--- src/rtl/gated_photon_counter_pkg.sv ---
// rtl/gated_photon_counter_pkg.sv - shared state encoding and parameter defaults
package gated_photon_counter_pkg;

  localparam int DEF_N_CH   = 4;
  localparam int DEF_CNT_W  = 32;
  localparam int DEF_GATE_W = 32;

  typedef enum logic [1:0] {
    IDLE  = 2'd0,
    COUNT = 2'd1,
    DRAIN = 2'd2
  } state_t;

  // A single channel still needs a one-bit channel index on the result port.
  function automatic int ch_width(input int n);
    return (n > 1) ? $clog2(n) : 1;
  endfunction

endpackage

--- src/rtl/sync_edge_detect.sv ---
// rtl/sync_edge_detect.sv - two-flop synchroniser with rising-edge pulse for one photon input
module sync_edge_detect (
  input  logic clk50Mhz,
  input  logic rst,
  input  logic sig,
  output logic pulse
);

  logic meta;
  logic sync;
  logic prev;

  always_ff @(posedge clk50Mhz or posedge rst) begin
    if (rst) begin
      meta <= 1'b0;
      sync <= 1'b0;
      prev <= 1'b0;
    end else begin
      meta <= sig;
      sync <= meta;
      prev <= sync;
    end
  end

  assign pulse = sync & ~prev;

endmodule

--- src/rtl/gated_photon_counter.sv ---
// rtl/gated_photon_counter.sv - multi-channel gated photon counter with per-channel result drain
module gated_photon_counter
  import gated_photon_counter_pkg::*;
#(
  parameter int N_CH   = DEF_N_CH,
  parameter int CNT_W  = DEF_CNT_W,
  parameter int GATE_W = DEF_GATE_W
) (
  input  logic                        clk50Mhz,
  input  logic                        rst,
  input  logic [N_CH-1:0]             sig,
  input  logic                        start,
  input  logic [GATE_W-1:0]           gate_len,
  output logic                        busy,
  output logic                        out_valid,
  input  logic                        out_ready,
  output logic [ch_width(N_CH)-1:0]   out_ch,
  output logic [CNT_W-1:0]            out_cnt,
  output logic                        out_sat,
  output logic                        done
);

  localparam int CH_W = ch_width(N_CH);
  localparam logic [CH_W-1:0] LAST_CH = CH_W'(N_CH - 1);

  state_t                         state;
  logic [GATE_W-1:0]              gate_rem;
  logic [N_CH-1:0]                pulse;
  logic [N_CH-1:0]                sat_all;
  logic [N_CH-1:0][CNT_W-1:0]     cnt_all;
  logic                           accept_start;
  logic                           counting;

  assign accept_start = (state == IDLE) && start && (gate_len != '0);
  assign counting     = (state == COUNT);

  for (genvar i = 0; i < N_CH; i++) begin : g_ch
    logic [CNT_W-1:0] cnt_q;
    logic             sat_q;

    sync_edge_detect u_sync (
      .clk50Mhz (clk50Mhz),
      .rst      (rst),
      .sig      (sig[i]),
      .pulse    (pulse[i])
    );

    // Saturate instead of wrapping; the flag records that edges were lost.
    always_ff @(posedge clk50Mhz or posedge rst) begin
      if (rst) begin
        cnt_q <= '0;
        sat_q <= 1'b0;
      end else if (accept_start) begin
        cnt_q <= '0;
        sat_q <= 1'b0;
      end else if (counting && pulse[i]) begin
        if (&cnt_q) begin
          sat_q <= 1'b1;
        end else begin
          cnt_q <= cnt_q + 1'b1;
        end
      end
    end

    assign cnt_all[i] = cnt_q;
    assign sat_all[i] = sat_q;
  end

  always_ff @(posedge clk50Mhz or posedge rst) begin
    if (rst) begin
      state     <= IDLE;
      gate_rem  <= '0;
      busy      <= 1'b0;
      out_valid <= 1'b0;
      out_ch    <= '0;
      done      <= 1'b0;
    end else begin
      done <= 1'b0;
      case (state)
        IDLE: begin
          if (accept_start) begin
            gate_rem <= gate_len;
            busy     <= 1'b1;
            state    <= COUNT;
          end
        end
        COUNT: begin
          if (gate_rem == GATE_W'(1)) begin
            out_valid <= 1'b1;
            out_ch    <= '0;
            state     <= DRAIN;
          end else begin
            gate_rem <= gate_rem - 1'b1;
          end
        end
        DRAIN: begin
          if (out_ready) begin
            if (out_ch == LAST_CH) begin
              out_valid <= 1'b0;
              out_ch    <= '0;
              busy      <= 1'b0;
              done      <= 1'b1;
              state     <= IDLE;
            end else begin
              out_ch <= out_ch + 1'b1;
            end
          end
        end
        default: begin
          out_valid <= 1'b0;
          busy      <= 1'b0;
          state     <= IDLE;
        end
      endcase
    end
  end

  // Counters are frozen during DRAIN, so the beat follows out_ch directly.
  assign out_cnt = out_valid ? cnt_all[out_ch] : '0;
  assign out_sat = out_valid ? sat_all[out_ch] : 1'b0;

endmodule
--- config.mk ---
export PLATFORM = ihp-sg13g2
export DESIGN_NAME = gated_photon_counter
export DESIGN_NICKNAME = d
export VERILOG_FILES = /design/src/rtl/gated_photon_counter_pkg.sv /design/src/rtl/sync_edge_detect.sv /design/src/rtl/gated_photon_counter.sv
export SDC_FILE = /design/constraint.sdc
export NUM_CORES = 1
export LEC_CHECK = 0
export BUFFER_PORTS_ARGS = -buffer_cell sg13g2_buf_2
export CAP_MARGIN = 0
export CELL_PAD_IN_SITES_DETAIL_PLACEMENT = 1
export CELL_PAD_IN_SITES_GLOBAL_PLACEMENT = 1
export CORE_MARGIN = 30
export CORE_UTILIZATION = 45
export CTS_CLUSTER_SIZE = 6
export DETAILED_ROUTE_END_ITERATION = 7
export GPL_TIMING_DRIVEN = 0
export PLACE_DENSITY = 0.75
export SYNTH_ARGS = -nofsm -noshare
export SYNTH_HDL_FRONTEND = slang
export SYNTH_HIERARCHICAL = 1
export SYNTH_SLANG_ARGS = --single-unit
--- constraint.sdc ---
create_clock -name clk50Mhz -period 4.4 [get_ports clk50Mhz]
set_input_delay 0.22 -clock clk50Mhz [delete_from_list [all_inputs] [get_ports clk50Mhz]]
set_output_delay 0.22 -clock clk50Mhz [all_outputs]
set_load 0.02 [all_outputs]
# Word-level counts from Yosys, hierarchy flattened
# Cells that the tools add are included.
# Widths: inputs -> output; s select.
op_classes:
  n_eq_ne: 13
  n_div: 0
  n_lt_le_gt_ge: 1
  n_mux: 51
  multipliers: 0
  shift: 0
  addsub: 6
  bitwise_logic: 10
  n_reduce_logical: 35
ops:
  columns: ["cell", "n"]
  rows:
  - ["$mux 32", 16]
  - ["$add 32x1->32 const B", 4]
  - ["$reduce_and 32->1", 4]
  - ["$bmux 32 s2", 1]
  - ["$pmux 32 s2", 1]
  - ["$eq 32x1->1 const B", 1]
  - ["$reduce_bool 32->1", 1]
  - ["$sub 32x1->32 const B", 1]
  - ["$mux 1", 21]
  - ["$reduce_bool 2->1", 10]
  - ["$ne 2x2->1 const B", 8]
  - ["$reduce_and 2->1", 8]
  - ["$mux 2", 7]
  - ["$reduce_and 4->1", 3]
  - ["$logic_and 1x1->1", 6]
  - ["$not 1->1", 6]
  - ["$pmux 1 s3", 2]
  - ["$pmux 2 s3", 1]
  - ["$reduce_and 3->1", 2]
  - ["$and 1x1->1", 4]
  - ["$eq 2x2->1 const B", 2]
  - ["$pmux 2 s2", 1]
  - ["$lt 2x3->1 const B", 1]
  - ["$add 2x1->2 const B", 1]
  - ["4 further kinds", 4]
word_totals:
  latch_bits: 0
  regBits: 183
  mem_bits_ro: 0
  in_bits: 40
  ram_bits: 0
  n_memories: 0
  word_cells: 142

# Longest topological paths before layout
# Gate-level depths: netlist of run 1.
depth:
  ltp_word: 5
  depth_mapped: 12

# Cells and area by module
# The synthesis of run 1 kept the hierarchy.
modules_own_cells:
  columns: ["mod", "area_per_inst_um2", "n_inst", "seq_area_each_um2", "cells_per_inst"]
  rows:
  - ["gated_photon_counter", 19845.6, 1, 8377.1, 1243]
  - ["sync_edge_detect", 165.1, 4, 147.0, 5]

# Worst setup path before layout of run 1
# OpenSTA, ideal clock, no wires.
synth_path:
  path_kind: "reg2out"
  from: "reg out_ch[0]"
  to: "out out_cnt[10]"
  t_arrival_ps: 1289
  required_ps: 4180
  path_slack_ps: 2891
  n_path_buf: 2
  stages_incl_launch_ff: 5
  cell_sequence: "dfrbpq_1 buf_1 buf_1 mux4_1 and2_1"
synth_via:
  elab_chain_cells: 3
synth_lines:
  columns: ["element", "line", "text"]
  rows:
  - ["from (decl)", "gated_photon_counter.sv:17", "output logic [ch_width(N_CH)-1:0] out_ch,"]
  - ["from (signal assigned)", "gated_photon_counter.sv:105", "out_ch <= out_ch + 1'b1;"]
  - ["$bmux 32 s2", "gated_photon_counter.sv:119", "assign out_cnt = out_valid ? cnt_all[out_ch] : '0;"]
  - ["$mux 32 (not written as such)", "gated_photon_counter.sv:119", null]
  - ["$mux 32", "gated_photon_counter.sv:119", null]
  - ["to (decl)", "gated_photon_counter.sv:18", "output logic [CNT_W-1:0] out_cnt,"]
# No other way between the ends. The select of a mux whose other input is x is not followed.

# Final worst setup path of run 1
layout_path:
  from: "reg state[1]"
  to: "reg g_ch[2].cnt_q[15]"
layout_via:
  elab_chain_cells: 5
  elab_cells_between_ends: 9
  cone_classes: "eq/ne: 2; mux: 1; reduce/logical: 6"
layout_lines:
  columns: ["element", "line", "text"]
  rows:
  - ["from (decl)", "gated_photon_counter.sv:26", "state_t state;"]
  - ["from (signal assigned)", "gated_photon_counter.sv:71", "state <= IDLE;"]
  - ["from (signal assigned)", "gated_photon_counter.sv:84", "state <= COUNT;"]
  - ["from (signal assigned)", "gated_photon_counter.sv:91", "state <= DRAIN;"]
  - ["$logic_not 2->1", "gated_photon_counter.sv:34", "assign accept_start = (state == IDLE) && start && (gate_len != '0);"]
  - ["$logic_and 1x1->1 (2 in series)", "gated_photon_counter.sv:34", null]
  - ["$ne 2x2->1 (no line) or $reduce_bool 2->1 (tied branches)", null, null]
  - ["$reduce_and 2->1 (no line)", null, null]
  - ["to (signal assigned)", "gated_photon_counter.sv:60", "cnt_q <= cnt_q + 1'b1;"]
  - ["to (decl)", "gated_photon_counter.sv:38", "logic [CNT_W-1:0] cnt_q;"]
# Several ways; a longest one is shown, not always the timed one.
# A chain may end at the register's enable or synchronous reset.

==> results of run 1 <==
[sequential cells by signal, summed over array words and instances, names as in the netlist, 2 cells and up]
register and cells:
out_ch 2, state 2, g_ch.cnt_q 128, gate_rem 32
g_ch.sat_q 4, g_ch.u_sync/prev 4, g_ch.u_sync/meta 4, g_ch.u_sync/sync 4
[cells in the mapped netlist (15+ instances only)]
master,n
dfrbpq_1,183
o21ai_1,109
nor2_1,90
a21oi_1,80
buf_1,77
nand3_1,76
nand2_1,73
and2_1,55
nand4_1,54
inv_1,51
nor3_1,49
buf_2,40
a21o_1,39
xor2_1,39
mux4_1,33
and3_1,24
nor4_1,21
and4_1,18
xnor2_1,16
or3_1,15
[per-layer routing]
metal,routed length (µm),up-vias,global-route usage (%)
Metal3,25900,236,16.2
Metal4,1780,6,0.152
Metal5,15,-,0
Metal1,-,5095,-
Metal2,29200,5190,24.5
[cells by family after synthesis]
kind of cell | share of synthesized area (%)
AOI/OAI and AO/OA | 12.4
DFF | 43.7
buffers and inverters | 7.64
and+or+nand+nor | 25.3
muxes | 7.02
xor gates and xnor gates | 3.89
[worst min-delay path: stages]
cell,delay [ns]
buf_2,0.06
inv_1,0.03
a221oi_1,0.06
[area by class of cell]
| type | count | area [µm²] | share of cell area [%] |
|---|---|---|---|
| repair buffers | 169 | 1430 | 6.09 |
| inverters | 52 | 288 | 1.23 |
| clock inverters | 9 | 49.0 | 0.209 |
| flip-flops and latches | 183 | 8960 | 38.2 |
| plain buffers | 136 | 1280 | 5.45 |
| clock buffers | 49 | 1500 | 6.40 |
| multi-input cells | 892 | 9970 | 42.5 |
[power by group through the flow]
stage	Combinational, µW	Clock [µW]	Sequential, µW
floorplan	425	0	2710
global placement	567	0	2770
detailed placement	613	0	2750
CTS	620	1660	2730
global route	687	1730	2760
finish	626	1660	2740
[cell usage in the layout (no fill, tap or decap), drive strengths merged]
cell	count
nand2	74
nor3	54
a221oi	13
and2	55
a21oi	85
a21o	39
or3	15
dlygate4sd3	7
nor2	94
buf	347
dfrbpq	183
nor2b	10
o21ai	109
or4	8
and4	18
nand2b	14
mux4	33
xor2	39
a22oi	7
mux2	10
nand3	76
nand4	54
and3	24
or2	12
inv	61
nand3b	6
nor4	27
xnor2	16
[through the flow]
stage                     cells  worst slack (ns)  hold WS, ns
final                      1490              1.86       0.0333
after floorplan            1263              1.07        0.184
after detailed placement   1425              1.84        0.187
after CTS                  1487              1.89      0.00315
after global placement     1340            -0.464        0.187
after global routing       1490              1.75      0.00780
[how the worst max path moves through the flow]
stage                                     from  slack, ns                            end  cells past startpoint
after CTS                 state[1]$_DFFE_PP0P_       1.89  g_ch[2].cnt_q[15]$_DFFE_PP0P_                     12
final                     state[1]$_DFFE_PP0P_       1.86  g_ch[2].cnt_q[15]$_DFFE_PP0P_                     12
after global routing      state[1]$_DFFE_PP0P_       1.75  g_ch[2].cnt_q[15]$_DFFE_PP0P_                     12
after detailed placement           gate_len[0]       1.84  g_ch[2].cnt_q[15]$_DFFE_PP0P_                     11
after floorplan                            rst       1.07               busy$_DFFE_PP0P_                      1
after global placement                     rst      -0.46  g_ch[0].cnt_q[18]$_DFFE_PP0P_                      2
[what timing repair did]
item / 4_1_cts / 5_1_grt
resized for setup: 0 / 0
setup endpoints to repair: 0 / 0
hold buffers: 4 / 3
endpoints found under the hold margin: 4 / 3
==> run summary, run 1 <==
Buf/Inv on CP = 8
unique cell type count in the Yosys netlist = 37
reg-to-reg startpoint = state[1]$_DFFE_PP0P_
FF-to-FF setup slack = 1.86 ns
Sequential Power Share = 54.5%
final setup fails = 0
Avg WL per Cell = 38.2 µm
Placed Area = 21800 µm²
Req. time, crit path = 4.64 ns
Hold Path Class = in -> reg
internal power = 3920 µW
DIE HEIGHT = 273 µm
post-synthesis register bit count = 183
max-fanout violation count = 1
switching share of power = 21.8%
Tmin final = 2.54 ns
via count = 10500
Initial Utilization = 45.5%
Die W = 273 µm
cts bufs inserted = 49
DRT Wirelength = 56900 µm
critical path type = reg -> reg
Largest stage delay, worst path = 0.32 ns
antenna violations before repair = 0
Crit path max-delay family = buffers and inverters
Max IR drop VDD = 5.86 mV
Min-Delay Startpoint = gate_len[17]
post-DR vias/cell = 7.07
IO Port Bufs = 77
Yosys warnings = 7
critical path, cell by cell = buf_2 > buf_1 > nand2b_1 > or2_1 > a21oi_1 > buf_1 > buf_1 > buf_1 > buf_1 > buf_1 > buf_1 > a21oi_1
R2R depth = 12
# Max-Cap Violations = 0
startpoint types = flop
DIE AREA = 74800 µm²
Synth Net Count = 1303
failing checks = fanout limit
Post-CTS Repair Setup Buffers = 0
Max Root-Sink Buffers = 3
switching power = 1090 µW
Clock transition at path regs = 0.03 ns
CTS sink count = 183
RSZ-0062 raised after global routing = false
Syn-to-layout area delta = 14.5%
fin crit share = 57.8%
Hold Crit Endpoint = gate_rem[17]$_DFFE_PP0P_
leakage = 1.34 µW
Clk Latency, worst-skew pair = 0.38 ns
fin util = 52.1%
All-Layer GR Usage = 10.0%
combinational share of power = 12.5%
Synth area leader = dfrbpq_1
cell area after layout = 23500 µm²
Hold Crit Depth = 3
clock root buffer = buf_8
diode count = 0
H-Tree Depth = 5
layout cell share with drive strength beyond 1 = 14.2%
status = complete, but fails checks
synth top area cells = dfrbpq_1, mux4_1, o21ai_1
Final #Nets = 1523
Taps Inserted = 0
gpl congestion = 0.496
arrival time at the worst endpoint = 2.79 ns
r2r endpoint = g_ch[2].cnt_q[15]$_DFFE_PP0P_
Post-Syn Instances = 1263
Placeable Area = 45100 µm²
Congestion Overflow GR = 0
Clock Power Share = 33.0%
pin count of the biggest net entering global routing = 17
first-pass GRT wire length = 84000 µm
Hold Fails Final Rpt = 0
slowest CP cell = buf_1
drt pass-1 iters = 4
DRC = 0
Netlist Area Pre-Place = 20500 µm²
most frequent CP cell = buf_1
DRT antenna net count = 0
Fillers = 3013
TritonCTS clock tree = done
ys flop type = dfrbpq_1
Max Clock Freq = 393 MHz
critical path capture point type = flop
worst relative slew slack = 81.4%
post-synthesis sequential area ratio = 43.7%
post-DP HPWL = 45000 µm
Fin Setup TNS = 0 ns
number of global-route vias before repair = 10700
Synth top area share = 43.7%
worst-path fanout max = 8
row cnt = 56
First DRT Iteration DRCs = 640
Tot Pwr = 5020 µW
worst-margin pin slew = 0.467 ns
post-synthesis area per instance = 16.2 µm²
# IOs = 78
Pwr Density = 214 nW/µm²
clk_skew = 0.00709 ns
Slew Viols, Final = 0
(Power assumes the default switching activity.)
==> run 2: changes to the inputs <==
--- a/config.mk
+++ b/config.mk
@@ -14,7 +14,7 @@
 export CTS_CLUSTER_SIZE = 6
 export DETAILED_ROUTE_END_ITERATION = 7
 export GPL_TIMING_DRIVEN = 0
-export PLACE_DENSITY = 0.75
+export PLACE_DENSITY = 0.78
 export SYNTH_ARGS = -nofsm -noshare
 export SYNTH_HDL_FRONTEND = slang
 export SYNTH_HIERARCHICAL = 1
==> constraint.sdc (replaced) <==
create_clock -name clk50Mhz -period 2.21 [get_ports clk50Mhz]
set_input_delay 0.1105 -clock clk50Mhz [delete_from_list [all_inputs] [get_ports clk50Mhz]]
set_output_delay 0.1105 -clock clk50Mhz [all_outputs]
set_load 0.02 [all_outputs]
==> run summary, run 2 (synthesis results as in run 1) <==
Tot Pwr = 10000 µW (was 5020 µW)
Die W = 273 µm (unchanged)
diode count = 0 (unchanged)
clock root buffer = buf_8 (unchanged)
FF-to-FF setup slack = 0.12 ns (was 1.86 ns)
Placed Area = 21800 µm² (about the same)
Clk Latency, worst-skew pair = 0.38 ns (about the same)
leakage = 1.33 µW (was 1.34 µW)
Place WS = -0.163 ns (was 1.84 ns)
antenna violations before repair = 0 (unchanged)
R2R depth = 12 (unchanged)
TritonCTS clock tree = done (unchanged)
r2r endpoint = g_ch[1].cnt_q[8]$_DFFE_PP0P_ (was g_ch[2].cnt_q[15]$_DFFE_PP0P_)
post-DP HPWL = 43900 µm (was 45000 µm)
leading registers by flop count = g_ch.cnt_q: 128 flops, gate_rem: 32 flops (unchanged)
critical path type = in -> reg (was reg -> reg)
switching share of power = 21.7% (was 21.8%)
DIE AREA = 74800 µm² (unchanged)
Hold Path Class = in -> reg (unchanged)
Slew Viols, Final = 0 (unchanged)
cts bufs inserted = 49 (unchanged)
worst-margin pin slew = 0.387 ns (was 0.467 ns)
hold_ws = 0.0364 ns (was 0.0333 ns)
Placeable Area = 45100 µm² (unchanged)
worst relative slew slack = 84.6% (was 81.4%)
layout cell share with drive strength beyond 1 = 14.9% (was 14.2%)
Req. time, crit path = 2.46 ns (was 4.64 ns)
post-DR vias/cell = 7.11 (was 7.07)
commonest cells after routing, fill and taps aside = dfrbpq_1, buf_1, buf_2 (unchanged)
# IOs = 78 (unchanged)
CTS sink count = 183 (unchanged)
number of global-route vias before repair = 10700 (about the same)
DIE HEIGHT = 273 µm (unchanged)
Congestion Overflow GR = 0 (unchanged)
clk_skew = 0.0151 ns (was 0.00709 ns)
min setup slack post-route = 0.104 ns (was 1.86 ns)
drt pass-1 iters = 4 (unchanged)
internal power = 7840 µW (was 3920 µW)
Initial Utilization = 45.5% (unchanged)
leading cell type in the layout, fill and taps excluded = dfrbpq_1 (unchanged)
max reg flops = 128 (unchanged)
Hold Fails Final Rpt = 0 (unchanged)
IO Port Bufs = 77 (unchanged)
Cell Count Post-Placement = 1427 (was 1425)
worst-path fanout max = 8 (unchanged)
DRC = 0 (unchanged)
cell area after layout = 23900 µm² (was 23500 µm²)
fin crit share = 95.3%
All-Layer GR Usage = 9.91% (was 10.0%)
first-pass GRT wire length = 83400 µm (was 84000 µm)
Top reg by flops = g_ch.cnt_q (unchanged)
failing checks = fanout limit (unchanged)
arrival time at the worst endpoint = 2.36 ns (was 2.79 ns)
critical path capture point type = flop (unchanged)
Max Clock Freq = 475 MHz
Max Root-Sink Buffers = 3 (unchanged)
Clock Power Share = 32.9% (was 33.0%)
Avg WL per Cell = 37.3 µm (was 38.2 µm)
Pwr Density = 418 nW/µm² (was 214 nW/µm²)
Hold Crit Endpoint = gate_rem[31]$_DFFE_PP0P_ (was gate_rem[17]$_DFFE_PP0P_)
status = complete, but fails checks (unchanged)
Min-Delay Startpoint = gate_len[31] (was gate_len[17])
switching power = 2170 µW (was 1090 µW)
# Max-Cap Violations = 0 (unchanged)
Tmin final = 2.11 ns
max-fanout violation count = 1 (unchanged)
via count = 10800 (was 10500)
reg-to-reg startpoint = g_ch[1].cnt_q[12]$_DFFE_PP0P_ (was state[1]$_DFFE_PP0P_)
H-Tree Depth = 5 (unchanged)
Max IR drop VDD = 17.2 mV (was 5.86 mV)
Fillers = 2967 (was 3013)
Clock transition at path regs = 0.03 ns (about the same)
Taps Inserted = 0 (unchanged)
pin count of the biggest net entering global routing = 17 (unchanged)
row cnt = 56 (unchanged)
Hold Crit Depth = 4 (was 3)
gpl congestion = 0.497 (was 0.496)
final std cells w/o fill = 1517 (was 1490)
RSZ-0062 raised after global routing = false (unchanged)
First DRT Iteration DRCs = 767 (was 640)
Syn-to-layout area delta = 16.7% (was 14.5%)
startpoint types = input pin (was flop)
final setup fails = 0 (unchanged)
Sequential Power Share = 54.3% (was 54.5%)
combinational share of power = 12.8% (was 12.5%)
DRT antenna net count = 0 (unchanged)
Final #Nets = 1550 (was 1523)
DRT Wirelength = 56600 µm (was 56900 µm)
## run 2: cell types whose count changed in the layout (fill, tap and decap cells not counted)
cell,before,now
nand2_1,73,72
buf_2,117,130
buf_1,162,151
nand2_2,1,2
inv_1,60,59
dlygate4sd3_1,7,32
inv_2,0,1
## run 2: how the worst max path moves through the flow
stage | cells after the start | from | slack [ns] | to
finish | 12 | gate_len[1] | 0.10 | g_ch[1].cnt_q[31]$_DFFE_PP0P_
global route | 7 | out_ch[1]$_DFFE_PP0P_ | 0.01 | out_cnt[24]
CTS | 7 | out_ch[0]$_DFFE_PP0P_ | 0.03 | out_cnt[30]
detailed placement | 12 | state[1]$_DFFE_PP0P_ | -0.16 | g_ch[1].cnt_q[31]$_DFFE_PP0P_
global placement | 2 | rst | -0.46 | g_ch[0].cnt_q[12]$_DFFE_PP0P_
floorplan | 1 | rst | 0.41 | busy$_DFFE_PP0P_
## run 2: layer usage
layer   wire length [µm]  track usage (%)
Metal5                17                0
Metal2             29400             24.9
Metal3             24200             15.3
Metal4              3010            0.485
## run 2: final cells by class
type / instances / area, µm² / area share, %
clock inverter: 9 / 49.0 / 0.205
timing repair buffer: 196 / 1870 / 7.83
multi-input combinational: 892 / 9980 / 41.7
buffer: 136 / 1280 / 5.35
sequential: 183 / 8960 / 37.4
inverter: 52 / 290 / 1.21
clock buffer: 49 / 1500 / 6.28
## run 2: worst max-delay path, stage by stage
cell and delay (ns):
dlygate4sd3_1 0.38, buf_2 0.10, nor4_1 0.26, and4_1 0.30, a21oi_1 0.09, buf_1 0.15, buf_2 0.19, buf_2 0.16
buf_2 0.15, buf_1 0.18, buf_2 0.19, nor2_1 0.09
## run 2: timing repair
action / 4_1_cts / 5_1_grt
gates resized for setup: 7 / 7
hold endpoints to repair: 31 / 4
setup buffers: 0 / 0
setup endpoints to repair: 63 / 54
hold buffers: 31 / 1
gates cloned: 0 / 0
## run 2: through the flow
stage | setup TNS (ns) | util, %
after global placement | -66.70 | 47.0
after detailed placement | -4.64 | 48.4
final | 0 | 53.1
after floorplan | 0 | -
after CTS | 0 | 53.0
after global routing | 0 | 53.1
## run 2: power by group through the flow
stage	clock (µW)	combinational, µW	sequential, µW
floorplan	0	846	5370
global placement	0	1120	5480
detailed placement	0	1220	5470
CTS	3280	1270	5440
global route	3420	1390	5480
finish	3290	1280	5440
==> run 3: changes to the inputs <==
--- a/config.mk
+++ b/config.mk
@@ -11,10 +11,11 @@
 export CELL_PAD_IN_SITES_GLOBAL_PLACEMENT = 1
 export CORE_MARGIN = 30
 export CORE_UTILIZATION = 45
+export CTS_BUF_LIST = sg13g2_buf_8
 export CTS_CLUSTER_SIZE = 6
 export DETAILED_ROUTE_END_ITERATION = 7
 export GPL_TIMING_DRIVEN = 0
-export PLACE_DENSITY = 0.78
+export PLACE_DENSITY = 0.75
 export SYNTH_ARGS = -nofsm -noshare
 export SYNTH_HDL_FRONTEND = slang
 export SYNTH_HIERARCHICAL = 1
==> constraint.sdc (replaced) <==
create_clock -name clk50Mhz -period 2.2 [get_ports clk50Mhz]
set_input_delay 0.11 -clock clk50Mhz [delete_from_list [all_inputs] [get_ports clk50Mhz]]
set_output_delay 0.11 -clock clk50Mhz [all_outputs]
set_load 0.02 [all_outputs]
==> run summary, run 3 (synthesis results as in run 1) <==
slowest CP cell = dlygate4sd3_1 (unchanged)
Max IR drop VDD = 15.0 mV (was 17.2 mV)
most frequent CP cell = buf_2 (unchanged)
Tot Pwr = 9400 µW (was 10000 µW)
First DRT Iteration DRCs = 733 (was 767)
layout cell share with drive strength beyond 1 = 15.1% (was 14.9%)
pin count of the biggest net entering global routing = 17 (unchanged)
arrival time at the worst endpoint = 2.25 ns (was 2.36 ns)
Crit. path cell count = 12 (unchanged)
Top reg by flops = g_ch.cnt_q (unchanged)
worst-margin pin slew = 0.418 ns (was 0.387 ns)
TritonCTS clock tree = done (unchanged)
DRT Wirelength = 55500 µm (was 56600 µm)
leakage = 1.35 µW (was 1.33 µW)
Pwr Density = 403 nW/µm² (was 418 nW/µm²)
clock root buffer = buf_8 (unchanged)
Req. time, crit path = 2.37 ns (was 2.46 ns)
# IOs = 78 (unchanged)
# Max-Cap Violations = 0 (unchanged)
CTS sink count = 183 (unchanged)
row cnt = 56 (unchanged)
Slew Viols, Final = 0 (unchanged)
failing checks = fanout limit (unchanged)
worst-path fanout max = 8 (unchanged)
diode count = 0 (unchanged)
max-fanout violation count = 1 (unchanged)
final setup fails = 0 (unchanged)
Syn-to-layout area delta = 13.7% (was 16.7%)
Clock transition at path regs = 0.03 ns (about the same)
number of global-route vias before repair = 10800 (was 10700)
commonest cells after routing, fill and taps aside = dfrbpq_1, buf_1, buf_2 (unchanged)
Initial Utilization = 45.5% (unchanged)
startpoint types = input pin (unchanged)
Hold Path Class = in -> reg (unchanged)
critical path capture point type = flop (unchanged)
drt pass-1 iters = 4 (unchanged)
antenna violations before repair = 0 (unchanged)
DIE HEIGHT = 273 µm (unchanged)
DRC = 0 (unchanged)
critical path type = in -> reg (unchanged)
gpl congestion = 0.504 (was 0.497)
Hold Fails Final Rpt = 0 (unchanged)
critical path, cell by cell = dlygate4sd3_1 > buf_2 > nor4_1 > and4_1 > a21oi_1 > buf_1 > buf_4 > buf_2 > buf_2 > buf_1 > buf_2 > a21oi_1 (was dlygate4sd3_1 > buf_2 > nor4_1 > and4_1 > a21oi_1 > buf_1 > buf_2 > buf_2 > buf_2 > buf_1 > buf_2 > nor2_1)
post-DR vias/cell = 6.99 (was 7.11)
Taps Inserted = 0 (unchanged)
R2R depth = 12 (unchanged)
Congestion Overflow GR = 0 (unchanged)
Place WS = -0.275 ns (was -0.163 ns)
fin crit share = 94.5%
min setup slack post-route = 0.121 ns (was 0.104 ns)
DIE AREA = 74800 µm² (unchanged)
Largest stage delay, worst path = 0.36 ns (was 0.38 ns)
RSZ-0062 raised after global routing = false (unchanged)
FF-to-FF setup slack = 0.13 ns (was 0.12 ns)
DRT antenna net count = 0 (unchanged)
status = complete, but fails checks (unchanged)
Max Root-Sink Buffers = 3 (unchanged)
Buf/Inv on CP = 8 (unchanged)
first-pass GRT wire length = 82800 µm (was 83400 µm)
All-Layer GR Usage = 9.80% (was 9.91%)
leading cell type in the layout, fill and taps excluded = dfrbpq_1 (unchanged)
final std cells w/o fill = 1501 (was 1517)
via count = 10500 (was 10800)
Fillers = 3045 (was 2967)
post-DP HPWL = 44200 µm (was 43900 µm)
worst relative slew slack = 83.3% (was 84.6%)
Die W = 273 µm (unchanged)
max reg flops = 128 (unchanged)
H-Tree Depth = 5 (unchanged)
leading registers by flop count = g_ch.cnt_q: 128 flops, gate_rem: 32 flops (unchanged)
Hold Crit Depth = 3 (was 4)
IO Port Bufs = 77 (unchanged)
Cell Count Post-Placement = 1425 (was 1427)
Placeable Area = 45100 µm² (unchanged)
Tmin final = 2.08 ns
Max Clock Freq = 481 MHz
Crit path max-delay family = buffers and inverters (unchanged)
Avg WL per Cell = 37.0 µm (was 37.3 µm)
clk_skew = 0.00848 ns (was 0.0151 ns)
Final #Nets = 1534 (was 1550)
Clk Latency, worst-skew pair = 0.31 ns (was 0.38 ns)
cts bufs inserted = 49 (unchanged)
-- run 3: changes by cell type in the layout (fill, tap and decap cells not counted) --
cell,delta
buf_1,+1
buf_16,-16
buf_4,+1
buf_8,+16
dlygate4sd3_1,-18
-- run 3: worst reg2reg max path: stages, from the launching register on --
cell and delay (ns):
dfrbpq_1 0.17, buf_2 0.08, buf_1 0.14, nand2b_1 0.12, or2_1 0.12, a21oi_1 0.07, buf_1 0.18, buf_4 0.21
buf_2 0.17, buf_2 0.18, buf_1 0.20, buf_2 0.22, a21oi_1 0.06
-- run 3: through the flow --
stage | area [µm²] | util (%) | hold WS, ns | setup TNS, ns
detailed placement | 21800 | 48.4 | 0.185 | -8.84
finish | 23300 | 51.7 | 0.0279 | 0
global placement | 21200 | 47.0 | 0.186 | -67.17
floorplan | 20500 | - | 0.142 | 0
global route | 23300 | 51.7 | 0.000261 | 0
CTS | 23300 | 51.6 | 0.00465 | 0
-- run 3: timing repair --
| action | CTS | global route |
|---|---|---|
| setup buffers | 0 | 4 |
| endpoints found under the setup margin | 65 | 61 |
| pin swaps | 0 | 1 |
| hold endpoints to repair | 14 | 0 |
| gates resized for setup | 8 | 8 |
| hold buffers | 14 | 0 |
-- run 3: routing by layer --
layer / up-vias / wire [µm] / global-route usage (%)
Metal1: 5118 / - / -
Metal2: 5145 / 28900 / 24.2
Metal3: 233 / 24700 / 15.5
Metal4: 0 / 1850 / 0.403
Metal5: - / 0 / 0
-- run 3: power by group --
part           total (µW)  switching (µW)  internal [µW]
registers            5460             309           5150
logic                1260             724            534
clock network        2680            1030           1640
-- run 3: final cells by class --
class / instances / area (µm²) / area share (%)
Timing Repair Buffer: 180 / 1600 / 6.87
Inverter: 52 / 290 / 1.24
Multi-Input combinational cell: 892 / 9980 / 42.8
Clock buffer: 49 / 1160 / 4.96
Clock inverter: 9 / 49.0 / 0.210
Sequential cell: 183 / 8960 / 38.4
Buffer: 136 / 1280 / 5.49
-- run 3: path summary, 6_finish.rpt --
kind,startpoint,to
max,gate_len[17],g_ch[2].cnt_q[25]$_DFFE_PP0P_
min,gate_len[4],gate_rem[4]$_DFFE_PP0P_
max reg2reg,state[1]$_DFFE_PP0P_,g_ch[2].cnt_q[25]$_DFFE_PP0P_
min reg2reg,g_ch[0].u_sync/meta$_DFF_PP0_,g_ch[0].u_sync/sync$_DFF_PP0_
max in group asynchronous,rst,gate_rem[14]$_DFFE_PP0P_
min in group asynchronous,rst,g_ch[1].u_sync/prev$_DFF_PP0_
